--- src/rtl/gray_ptr_rx_pkg.sv ---
// Shared constants, types and Gray/binary converters for the Gray-pointer receive side.
// Imported by the interface, the sync chain and the top level.
package gray_ptr_rx_pkg;

  localparam int N_DEFAULT           = 4;
  localparam int SYNC_STAGES_DEFAULT = 2;

  // Widest pointer the converters handle; callers zero-extend into this width.
  localparam int MAX_W = 32;

  // Buffer depth for an N-bit pointer whose MSB is the wrap bit.
  function automatic int depth_of(input int n);
    return 1 << (n - 1);
  endfunction

  typedef struct packed {
    logic ovf;
    logic udf;
  } err_flags_t;

  // Leading zeros from zero-extension do not disturb the prefix XOR.
  function automatic logic [MAX_W-1:0] gray_to_binary(input logic [MAX_W-1:0] g);
    logic [MAX_W-1:0] b;
    b[MAX_W-1] = g[MAX_W-1];
    for (int i = MAX_W - 2; i >= 0; i--) begin
      b[i] = b[i+1] ^ g[i];
    end
    return b;
  endfunction

  function automatic logic [MAX_W-1:0] binary_to_gray(input logic [MAX_W-1:0] b);
    return b ^ (b >> 1);
  endfunction

endpackage : gray_ptr_rx_pkg

--- src/rtl/gray_ptr_rx_if.sv ---
// Pointer/flag bundle between the remote-pointer source and the receive side.
// The master drives the remote pointer and the pop/clear requests; the slave is gray_ptr_rx.
interface gray_ptr_rx_if #(
  parameter int N = gray_ptr_rx_pkg::N_DEFAULT
);

  logic [N-1:0] i_gray_ptr;
  logic         i_pop;
  logic         i_err_clr;

  logic [N-1:0] o_rd_ptr;
  logic [N-1:0] o_rd_ptr_gray;
  logic [N-1:0] o_wr_ptr_bin;
  logic [N-1:0] o_level;
  logic         o_empty;
  logic         o_ovf_err;
  logic         o_udf_err;

  modport master (
    output i_gray_ptr,
    output i_pop,
    output i_err_clr,
    input  o_rd_ptr,
    input  o_rd_ptr_gray,
    input  o_wr_ptr_bin,
    input  o_level,
    input  o_empty,
    input  o_ovf_err,
    input  o_udf_err
  );

  modport slave (
    input  i_gray_ptr,
    input  i_pop,
    input  i_err_clr,
    output o_rd_ptr,
    output o_rd_ptr_gray,
    output o_wr_ptr_bin,
    output o_level,
    output o_empty,
    output o_ovf_err,
    output o_udf_err
  );

endinterface : gray_ptr_rx_if

--- src/rtl/gray_ptr_rx_sync_vec.sv ---
// W-bit, STAGES-deep synchronizer chain; only Gray-coded (single-bit-change) vectors may pass.
// Shared with the write-side pointer crossing.
module sync_vec #(
  parameter int W      = 4,
  parameter int STAGES = 2
) (
  input  logic         clk,
  input  logic         rst_n,
  input  logic [W-1:0] d,
  output logic [W-1:0] q
);

  logic [STAGES-1:0][W-1:0] stage_q;

  always_ff @(posedge clk or negedge rst_n) begin
    // NOTE: every synchronizer flop is reset so a stale remote value never survives reset.
    if (!rst_n) begin
      stage_q <= '0;
    end else begin
      stage_q <= {stage_q[STAGES-2:0], d};
    end
  end

  assign q = stage_q[STAGES-1];

endmodule : sync_vec

--- src/rtl/gray_ptr_rx.sv ---
// Read side of a dual-clock FIFO pointer pair: synchronizes the remote Gray write pointer,
// tracks the local read pointer and derives level, empty and sticky error flags.
module gray_ptr_rx
  import gray_ptr_rx_pkg::*;
#(
  parameter int N           = N_DEFAULT,
  parameter int SYNC_STAGES = SYNC_STAGES_DEFAULT
) (
  input logic         clk,
  input logic         rst_n,
  gray_ptr_rx_if.slave bus
);

  localparam logic [N-1:0] DEPTH_N = N'(depth_of(N));
  localparam logic [N-1:0] ONE_N   = N'(1);

  logic [N-1:0] gray_sync;
  logic [N-1:0] wr_bin_d;
  logic [N-1:0] wr_bin_q;
  logic [N-1:0] rd_q;
  logic [N-1:0] rd_gray_q;
  logic [N-1:0] rd_next;
  logic [N-1:0] level;
  logic         empty;
  logic         pop_ok;
  err_flags_t   err_q;
  err_flags_t   err_set;

  sync_vec #(
    .W      (N),
    .STAGES (SYNC_STAGES)
  ) u_sync (
    .clk   (clk),
    .rst_n (rst_n),
    .d     (bus.i_gray_ptr),
    .q     (gray_sync)
  );

  always_comb begin
    // NOTE: every signal here is assigned on every path, so no latch can be inferred.
    wr_bin_d    = N'(gray_to_binary(MAX_W'(gray_sync)));
    level       = wr_bin_q - rd_q;
    empty       = (level == '0);
    pop_ok      = bus.i_pop && !empty;
    rd_next     = rd_q + ONE_N;
    err_set.ovf = (level > DEPTH_N);
    err_set.udf = bus.i_pop && empty;
  end

  always_ff @(posedge clk or negedge rst_n) begin
    // NOTE: state is updated with non-blocking assignments so every flop samples pre-edge values.
    if (!rst_n) begin
      wr_bin_q  <= '0;
      rd_q      <= '0;
      rd_gray_q <= '0;
      err_q     <= '0;
    end else begin
      wr_bin_q <= wr_bin_d;
      if (pop_ok) begin
        rd_q      <= rd_next;
        // Gray copy comes from the next binary value so it never lags rd_q.
        rd_gray_q <= N'(binary_to_gray(MAX_W'(rd_next)));
      end
      // A new set condition beats a clear in the same cycle.
      err_q.ovf <= err_set.ovf || (err_q.ovf && !bus.i_err_clr);
      err_q.udf <= err_set.udf || (err_q.udf && !bus.i_err_clr);
    end
  end

  assign bus.o_rd_ptr      = rd_q;
  assign bus.o_rd_ptr_gray = rd_gray_q;
  assign bus.o_wr_ptr_bin  = wr_bin_q;
  assign bus.o_level       = level;
  assign bus.o_empty       = empty;
  assign bus.o_ovf_err     = err_q.ovf;
  assign bus.o_udf_err     = err_q.udf;

endmodule : gray_ptr_rx

--- src/flat_wrapper.sv ---
// flat-port wrapper written by rule: the top's interface ports become plain ports
module gray_ptr_rx_flat import gray_ptr_rx_pkg::*;
#(
  parameter int N           = N_DEFAULT,
  parameter int SYNC_STAGES = SYNC_STAGES_DEFAULT
)
  (clk, rst_n, bus_i_gray_ptr, bus_i_pop, bus_i_err_clr, bus_o_rd_ptr, bus_o_rd_ptr_gray, bus_o_wr_ptr_bin, bus_o_level, bus_o_empty, bus_o_ovf_err, bus_o_udf_err);
  gray_ptr_rx_if #(.N(N)) bus_i ();
  input logic clk;
  input logic rst_n;
  input wire logic [$bits(bus_i.i_gray_ptr)-1:0] bus_i_gray_ptr;
  input wire logic [$bits(bus_i.i_pop)-1:0] bus_i_pop;
  input wire logic [$bits(bus_i.i_err_clr)-1:0] bus_i_err_clr;
  output wire logic [$bits(bus_i.o_rd_ptr)-1:0] bus_o_rd_ptr;
  output wire logic [$bits(bus_i.o_rd_ptr_gray)-1:0] bus_o_rd_ptr_gray;
  output wire logic [$bits(bus_i.o_wr_ptr_bin)-1:0] bus_o_wr_ptr_bin;
  output wire logic [$bits(bus_i.o_level)-1:0] bus_o_level;
  output wire logic [$bits(bus_i.o_empty)-1:0] bus_o_empty;
  output wire logic [$bits(bus_i.o_ovf_err)-1:0] bus_o_ovf_err;
  output wire logic [$bits(bus_i.o_udf_err)-1:0] bus_o_udf_err;
  assign bus_i.i_gray_ptr = bus_i_gray_ptr;
  assign bus_i.i_pop = bus_i_pop;
  assign bus_i.i_err_clr = bus_i_err_clr;
  assign bus_o_rd_ptr = bus_i.o_rd_ptr;
  assign bus_o_rd_ptr_gray = bus_i.o_rd_ptr_gray;
  assign bus_o_wr_ptr_bin = bus_i.o_wr_ptr_bin;
  assign bus_o_level = bus_i.o_level;
  assign bus_o_empty = bus_i.o_empty;
  assign bus_o_ovf_err = bus_i.o_ovf_err;
  assign bus_o_udf_err = bus_i.o_udf_err;
  gray_ptr_rx #(.N(N), .SYNC_STAGES(SYNC_STAGES)) u_core (.clk(clk), .rst_n(rst_n), .bus(bus_i));
endmodule
--- config.mk ---
export PLATFORM = ihp-sg13g2
export DESIGN_NAME = gray_ptr_rx_flat
export DESIGN_NICKNAME = d
export VERILOG_FILES = /design/src/rtl/gray_ptr_rx_pkg.sv /design/src/rtl/gray_ptr_rx_if.sv /design/src/rtl/gray_ptr_rx_sync_vec.sv /design/src/rtl/gray_ptr_rx.sv /design/src/flat_wrapper.sv
export SDC_FILE = /design/constraint.sdc
export NUM_CORES = 1
export LEC_CHECK = 0
export BUFFER_PORTS_ARGS = -buffer_cell sg13g2_buf_1
export CORE_MARGIN = 20
export CORE_UTILIZATION = 45
export CTS_CLUSTER_DIAMETER = 120
export DETAILED_ROUTE_END_ITERATION = 10
export PLACE_DENSITY_LB_ADDON = 0.05
export SETUP_SLACK_MARGIN = 0.02
export SYNTH_ARGS = -nofsm -noshare
export SYNTH_HDL_FRONTEND = slang
export SYNTH_SLANG_ARGS = --single-unit
--- constraint.sdc ---
create_clock -name clk -period 3.6 [get_ports clk]
set_clock_uncertainty 0.15 [all_clocks]
set_input_delay 0.72 -clock clk [delete_from_list [all_inputs] [get_ports clk]]
set_output_delay 0.72 -clock clk [all_outputs]
set_load 0.03 [all_outputs]
* Yosys cells after proc, flatten, opt, wreduce, memory -nomap -nowiden
Cells that the tools add are included.
** Word-level totals
- Flip-flop bits (word level) :: 22
- Output and inout port bits :: 19
** Operators by class
- Add/subtract/negate cells :: 2
- Order comparisons :: 1
- Bitwise gates (word level) :: 4
- Reductions and logical operators :: 9
** Operators with widths (number)
- adder 4 x 1 -> 4 bit (second input constant) :: 1
- > comparator 4 bit (second input constant) :: 1
- logical AND 1 bit :: 4
- logical NOT 4 bit :: 1
- subtractor 4 bit :: 1
- bitwise XOR 4 x 3 -> 4 bit :: 1
- bitwise XOR 1 bit :: 3
- logical NOT 1 bit :: 2
- logical OR 1 bit :: 2

* Longest topological paths before layout
Gate-level depths: netlist of run 1.
- Word-level depth :: 4
- Gate-level depth with buffers :: 6
- Mapped depth without buffers :: 5

* By module
A second synthesis of run 1 with hierarchy kept.
** Unflattened totals
- Cells, all modules :: 86
- Area, all modules :: 1778.1 um^2
** By module, submodules not included
- gray_ptr_rx :: times used 1, cells an instance 74, area each 1357.1 um^2, seq. area each 636.9 um^2
- sync_vec :: times used 1, cells an instance 12, area each 420.9 um^2, seq. area each 391.9 um^2

* Least setup slack after synthesis of run 1
Ideal clock, no wire load.
- Path kind :: reg-to-output
- Start :: register u_core.rd_q[0] (netlist: u_core.bus.o_rd_ptr[0])
- End :: output bus_o_empty
- Data arrival time :: 1095 ps
- Slack :: 1635 ps
- Cell stages (with the launch flop) :: 6
- Cell sequence :: dfrbpq_1 > buf_16 > xor2_1 > nor3_2 > nand2_2 > inv_1
** Between the ends
- Word-level cells in the longest chain between the ends :: 2
** RTL lines
- start: declaration :: line gray_ptr_rx.sv:20 : logic [N-1:0] rd_q;
- start signal: assignment :: line gray_ptr_rx.sv:60 : rd_q <= rd_next;
- subtractor 4 bit :: line gray_ptr_rx.sv:42 : level = wr_bin_q - rd_q;
- net bus_o_level[0] :: line flat_wrapper.sv:17 : output wire logic [$bits(bus_i.o_level)-1:0] bus_o_level;
- logical NOT 4 bit :: line gray_ptr_rx.sv:43 : empty = (level == '0);
- end: declaration :: line flat_wrapper.sv:18 : output wire logic [$bits(bus_i.o_empty)-1:0] bus_o_empty;
The timed path passes the listed nets, and every way through them passes these cells.

* Final worst setup path of run 1
- Start :: register u_core.wr_bin_q[1] (netlist: u_core.bus.o_wr_ptr_bin[1])
- End :: output bus_o_empty
** Between the ends
- Word-level cells in the longest chain between the ends :: 2
** RTL lines
- start: declaration :: line gray_ptr_rx.sv:19 : logic [N-1:0] wr_bin_q;
- start signal: assignment :: line gray_ptr_rx.sv:58 : wr_bin_q <= wr_bin_d;
- subtractor 4 bit :: line gray_ptr_rx.sv:42
- logical NOT 4 bit :: line gray_ptr_rx.sv:43
No other way between the ends.

==> key figures, run 1 <==
Status
  – Status: completed

STA
  – Setup slack after layout: approximately 1.5 ns
  – Unrepaired setup endpoints after global routing: no
  – Fin Setup TNS: 0 ns
  – Clock period minus worst slack: 2.084 ns
  – Hold Fails Final Rpt: 0
  – Worst slew pin tran: about 0.22 ns
  – Max Freq: 479.7 MHz
  – Part of the cycle the worst path needs: between 50% and 60%
  – Rel. slew slack: around nine tenths
  – Slew Viols, Final: 0
  – Max-fanout violation count: 0
  – Final setup fails: 0

Floorplanning
  – Die X-Extent: approximately 100 µm
  – Row count: 15
  – TAP cells: 0
  – Chip height: approximately 100 µm
  – # IOs: 27
  – Initial Util: around half
  – Full die area: 10620 µm²
  – Core area: 3565 µm²

Routing
  – # DRC: 0
  – Vias per cell: roughly 5.7
  – Vias: just under 700
  – DRT Pass-1 Iters: 4
  – Wire per inst: between 20 and 30 µm
  – Post-Route WL: a little over 3 mm
  – Post-route ant nets: 0
  – DR iter-0 viols: 31

Synth
  – Post-synthesis sequential area ratio: ~58%
  – Post-synthesis register bit count: 21
  – Mapped Nets: 92
  – Ys Warns: 1
  – Post-synth top cells: dfrbpq_1, xnor2_1, nand2b_1, xor2_1
  – Post-Syn Area: about 1800 µm²
  – Most common cell in the synthesized netlist: dfrbpq_1
  – Synth area leaders: dfrbpq_1, xnor2_1, xor2_1, mux2_1, nand2b_1
  – Top-area cell type share of the netlist area: approximately 58%
  – Top FF cell, synth: dfrbpq_1
  – Largest area contributor in the netlist: dfrbpq_1
  – Cell count after synthesis: 84
  – Synthesized area per cell: 21.30 µm²
  – Count of cell types in the netlist: 23

Final layout
  – Nets: ~130
  – Share of cells above drive strength 1: 6.667%
  – Area Growth Syn to Fin: 10.85%
  – Area taken by multi-input logic gates: ~640 µm²
  – Storage element area: 1029 µm²
  – Fill cell count: just over 200
  – ANT cells: 0

Clock network
  – Clock Path Buffers: 2
  – Register clock-pin slew on the reported worst setup and hold paths: approximately 0.070 ns
  – Worst skew pair latency: approximately 0.19 ns
  – H-Tree Depth: 2
  – CTS root buffer: buf_2
  – CTS tree: done
  – Hold Buf Count CTS: 0
  – Setup Buffers After CTS: 0
  – CTS Buf Count: 5
  – # resized after CTS: 0
  – Clock Sinks: 21

Hold path
  – Hold WC Path Type: flop to flop

Global routing
  – GRT overflow: 0
  – Initial antenna violation count: 0
  – GRT Util Overall: under 10%
  – First-pass GRT wire length: roughly 4.8 mm
  – Vias in the first global route: 730
  – Largest net degree at the start of global routing: 9

Pwr
  – Power, Total: between 0.8 and 0.9 mW
  – Leak pwr: roughly 110 nW
  – Pwr dens: about 430 nW/µm²
  – VDD IR max: approximately 0.0024 V

Placed design
  – Dpl hpwl: between 2 and 2.5 mm
  – Port buffer count: 26
  – Worst slack, placed: 1.772 ns
  – Placer Congestion: 0.4820

Flow run
  – Max cap viols: 0

Worst setup path
  – Kind of critical path: flop to output pin
  – Worst Path Required: roughly 2.7 ns
  – Critical Path End Type: output pin
  – Reg2reg setup slack: 2.26 ns
  – Max stage delay cell, worst path: dfrbpq_1
  – Crit-path cells: xor2_1 > nor3_2 > nand2_2 > inv_1 > buf_1
  – Crit path DAT: 1.21 ns
  – Startpoint Class: flop
  – Worst-path fanout max: 6
  – Largest stage delay, worst path: 0.26 ns
through the flow:
step                      hold slack, ns  util (%)  std cells  instance area, µm²
after global routing             0.04882     55.62        120                1983
after global placement           0.03659     53.89        112                1921
after floorplan                  0.03358         -         84                1789
after detailed placement         0.03682     53.89        112                1921
after CTS                        0.04786     55.62        120                1983
final                            0.04788     55.62        120                1983
worst max-delay path, delay by kind of cell (launching register included):
family | cells | cell delay [ns]
flops | 1 | 0.26
simple gates | 2 | 0.37
xor+xnor | 1 | 0.19
buf+inv | 2 | 0.20
layout make-up:
| cell class | instances | share of cell area [%] |
|---|---|---|
| clock inverters | 3 | 0.8234 |
| inverters | 3 | 0.8234 |
| flip-flops and latches | 21 | 51.88 |
| clock buffers | 5 | 2.287 |
| repair buffers | 32 | 11.71 |
| multi-input cells | 56 | 32.48 |
report_power, final:
part | switching [mW] | total, mW | internal [mW]
Clock | 0.0501 | 0.0805 | 0.0303
Combinational | 0.238 | 0.365 | 0.127
Sequential | 0.0232 | 0.411 | 0.388
Total | 0.312 | 0.857 | 0.545
worst paths after layout:
path,from,end,depth (start not counted)
max in group asynchronous,rst_n,u_core.bus.o_rd_ptr[3],2
worst max-delay path,u_core.bus.o_wr_ptr_bin[1],bus_o_empty,5
min in group asynchronous,rst_n,u_core.u_sync.q[1],1
worst min register to register,u_core.u_sync.stage_q[1],u_core.u_sync.q[1],0
worst max register to register,u_core.bus.o_wr_ptr_bin[1],u_core.bus.o_rd_ptr_gray[1],5
worst min-delay path,u_core.u_sync.stage_q[1],u_core.u_sync.q[1],0
flip-flops by register name (all words and copies together), names as in the netlist:
signal and flops:
u_core.bus.o_udf_err 1, u_core.bus.o_ovf_err 1, u_core.u_sync.q 4, u_core.bus.o_wr_ptr_bin 4
u_core.u_sync.stage_q 4, u_core.bus.o_rd_ptr 4, u_core.bus.o_rd_ptr_gray 3
logic make-up after synthesis:
logic type	synth area share [%]
mux	3.043
compound gates	6.998
simple gates	14.60
buf+inv	6.491
xor+xnor	11.36
flops	57.51
layer usage:
metal   part of all wire [%]  wire, µm  global-route usage [%]  vias up
Metal3                    44      1329                   6.305       17
Metal1                     -         -                       -      368
Metal2                    54      1644                   11.86      298
Metal5                     0         0                       0        -
Metal4                   2.4        73                       0        0
placed cells by master (no fill, tap or decap), drive strengths merged:
cell type / Yosys / routed
dfrbpq: 21 / 21
nand3b: 3 / 3
buf: 4 / 37
a21o: 3 / 3
xor2: 6 / 6
a21oi: 4 / 4
a221oi: 1 / 1
nand2b: 6 / 6
nor2: 3 / 3
nor3: 2 / 2
nor4: 1 / 1
nand3: 3 / 3
nand2: 5 / 5
o21ai: 4 / 4
nand4: 2 / 2
inv: 3 / 6
xnor2: 8 / 8
nor2b: 2 / 2
mux2: 3 / 3
Note: power is estimated with default switching activity, not from simulation.
==> inputs of run 2 (changes only) <==
--- a/config.mk
+++ b/config.mk
@@ -5,11 +5,12 @@
 export SDC_FILE = /design/constraint.sdc
 export NUM_CORES = 1
 export LEC_CHECK = 0
+export ABC_AREA = 1
 export BUFFER_PORTS_ARGS = -buffer_cell sg13g2_buf_1
-export CORE_MARGIN = 20
-export CORE_UTILIZATION = 45
+export CORE_AREA = 20 20 83 86
 export CTS_CLUSTER_DIAMETER = 120
 export DETAILED_ROUTE_END_ITERATION = 10
+export DIE_AREA = 0 0 103 106
 export PLACE_DENSITY_LB_ADDON = 0.05
 export SETUP_SLACK_MARGIN = 0.02
 export SYNTH_ARGS = -nofsm -noshare
==> constraint.sdc (replaced) <==
create_clock -name clk -period 2 [get_ports clk]
set_clock_uncertainty 0.15 [all_clocks]
set_input_delay 0.4 -clock clk [delete_from_list [all_inputs] [get_ports clk]]
set_output_delay 0.4 -clock clk [all_outputs]
set_load 0.03 [all_outputs]
==> run 2 against run 1 <==
Net effect: hold slack improved by 0.0011 ns; via count fell by 3.4%; wire length fell by 11%; synthesized cell count rose by 13%; core utilization fell by 3.9 points; count of clock-buffer cells in the layout did not move; sequential cell count did not move; final cell count rose by 9.2%; sequential power rose by 84%; clock power rose by 78%; die area rose by 2.8%; critical path depth rose by 4.
==> key figures, run 2 <==
Status
  – Status: completed

Final layout
  – ANT cells: 0
  – Area Growth Syn to Fin: 15.57%
  – Util after Layout: 51.73%
  – Final instance count without filler cells: about 130
  – Share of cells above drive strength 1: 14.50%
  – Fill cell count: roughly 230
  – Most frequent cells in the layout: buf_1, dfrbpq_1, nand2_1
  – Nets: between 100 and 150
  – Commonest non-fill, non-tap cell in the layout: buf_1

Flow run
  – Max cap viols: 0

Synth
  – Top-area cell type share of the netlist area: between 60% and 70%
  – Cell count after synthesis: 95
  – Complex-gate fraction of the synthesized area: 1.933%
  – Synth area leaders: dfrbpq_1, nand2_1, nand3_1, xnor2_1, xor2_1
  – Ys Warns: 1
  – Post-synthesis sequential area ratio: roughly three fifths
  – Combinational family with the most area after synthesis: simple AND/OR/NAND/NOR gates
  – Synthesized area per cell: between 15 and 20 µm²
  – Most common cell in the synthesized netlist: dfrbpq_1
  – Post-synth top cells: dfrbpq_1, nand2_1, inv_1
  – Count of cell types in the netlist: 17
  – Top FF cell, synth: dfrbpq_1
  – Mapped Nets: between 100 and 150
  – Post-synthesis register bit count: 21
  – Post-synthesis mux area share: 0%
  – Post-Syn Area: ~1700 µm²
  – Simple-gate share of the synthesized area: 22.56%
  – Xor/xnor share of the synthesized area: about 8.6%
  – Largest area contributor in the netlist: dfrbpq_1

Worst setup path
  – Worst Path Required: approximately 1.5 ns
  – Largest stage delay, worst path: about 0.28 ns
  – Kind of critical path: flop to output pin
  – Critical Path End Type: output pin
  – Max stage delay cell, worst path: dfrbpq_1
  – Crit path DAT: roughly 1.2 ns
  – Crit-path cells: nand2_2 > a21oi_2 > nand2_2 > nand2_1 > nand2_1 > nand2_2 > nand2_2 > inv_1 > buf_1
  – Buf/Inv on CP: 2
  – Top delay family on crit path: simple AND/OR/NAND/NOR gates
  – Crit path top cell by count: nand2_2
  – Worst-path fanout max: 7
  – Startpoint Class: flop

Global routing
  – GR peak layer: Metal2
  – GRT overflow: 0
  – Largest net degree at the start of global routing: 9
  – Initial antenna violation count: 0
  – Routing usage on Metal2: 9.149%
  – Vias in the first global route: 736
  – First-pass GRT wire length: between 4 and 5 mm
  – GRT Util Overall: 3.959%
  – Metal4 usage: 0%
  – GR Util Metal3: 6.978%

STA
  – Fin Setup TNS: 0 ns
  – Part of the cycle the worst path needs: between 80% and 90%
  – Unrepaired setup endpoints after global routing: no
  – Hold Fails Final Rpt: 0
  – Max-fanout violation count: 0
  – Slew Viols, Final: 0
  – Final setup fails: 0
  – Clock period minus worst slack: around 1.7 ns
  – Worst slew pin tran: 0.2422 ns
  – Max Freq: between 500 and 600 MHz
  – Rel. slew slack: 90.34%
  – WHS: just under 0.05 ns

Routing
  – DRT Pass-1 Iters: 4
  – Post-route ant nets: 0
  – DR iter-0 viols: 35
  – Vias: 660
  – # DRC: 0
  – Vias per cell: around 5.0
  – Wire per inst: ~21 µm
  – Post-Route WL: 2.698 mm

Floorplanning
  – Row count: 16
  – Core area: about 3800 µm²
  – TAP cells: 0
  – Chip height: approximately 110 µm
  – # IOs: 27
  – Initial Util: approximately 45%
  – Full die area: approximately 11000 µm²
  – Die X-Extent: roughly 100 µm

Pwr
  – Pwr dens: about 740 nW/µm²
  – VDD IR max: roughly 0.004 V
  – Leak pwr: between 100 and 150 nW

Placed design
  – Placer Congestion: roughly 0.50
  – Port buffer count: 26
  – Dpl hpwl: 2.152 mm
  – Placed cells: 123

Clock network
  – Clock Path Buffers: 2
  – Register clock-pin slew on the reported worst setup and hold paths: approximately 0.070 ns
  – Hold Buf Count CTS: 0
  – CTS Buf Count: 5
  – Clock Sinks: 21
  – H-Tree Depth: 2
  – Worst skew pair latency: around 0.19 ns
  – Setup Buffers After CTS: 0
  – CTS tree: done
  – CTS root buffer: buf_2
  – # resized after CTS: 0

Hold path
  – Hold WC Path Type: flop to flop
==> run 2: worst reg2reg max path, stage delays in order (launching register included) <==
cell and delay (ns):
dfrbpq_1 0.28, nand2_2 0.10, a21oi_2 0.10, nand2_2 0.06, nand3_1 0.05, nand2_2 0.08
nand2_2 0.07, buf_1 0.15, nand3_1 0.11, nand2_1 0.06
==> run 2: area by class of cell <==
cell class / count / area (µm²) / share of cell area, %
Clock buffer: 5 / 45.36 / 2.323
Clock inverter: 3 / 16.33 / 0.8364
Inverter: 14 / 85.28 / 4.368
Multi-Input combinational cell: 58 / 558.8 / 28.62
Sequential cell: 21 / 1029 / 52.70
Timing Repair Buffer: 30 / 217.7 / 11.15
==> run 2: path summary, 6_finish.rpt <==
kind	startpoint	end	slack, ns	depth (start not counted)
max in group asynchronous	rst_n	u_core.bus.o_rd_ptr_gray[2]	1.05	2
max	u_core.bus.o_rd_ptr[1]	bus_o_empty	0.29	9
min reg2reg	u_core.u_sync.stage_q[2]	u_core.u_sync.q[2]	0.05	0
min in group asynchronous	rst_n	u_core.u_sync.q[2]	0.34	1
max reg2reg	u_core.bus.o_rd_ptr[1]	u_core.bus.o_rd_ptr[3]	0.69	9
min	u_core.u_sync.stage_q[2]	u_core.u_sync.q[2]	0.05	0
==> run 2: through the flow <==
step                      instance area, µm²  setup slack [ns]  total power, mW
after floorplan                         1689            0.3614            1.161
after global placement                  1891            0.5185            1.312
after detailed placement                1891            0.4979            1.316
after CTS                               1952            0.2622            1.458
after global routing                    1952            0.1095            1.530
final                                   1952            0.2869            1.437
==> run 2: where the power goes <==
part           internal (mW)  switching (mW)
Combinational          0.180           0.357
Clock                 0.0544          0.0883
Sequential             0.693          0.0632
Total                  0.928           0.509
==> run 2: logic make-up (layout without fill, tap and decap cells) <==
kind of cell | after synthesis | count (layout)
compound gates | 3 | 3
flops | 21 | 21
buf+inv | 16 | 52
simple gates | 45 | 45
xor+xnor | 10 | 10
==> run 2: per-layer routing <==
metal	up-vias	wire length, µm
Metal2	277	1338
Metal3	9	1332
Metal5	-	0
Metal4	0	28
Metal1	374	-
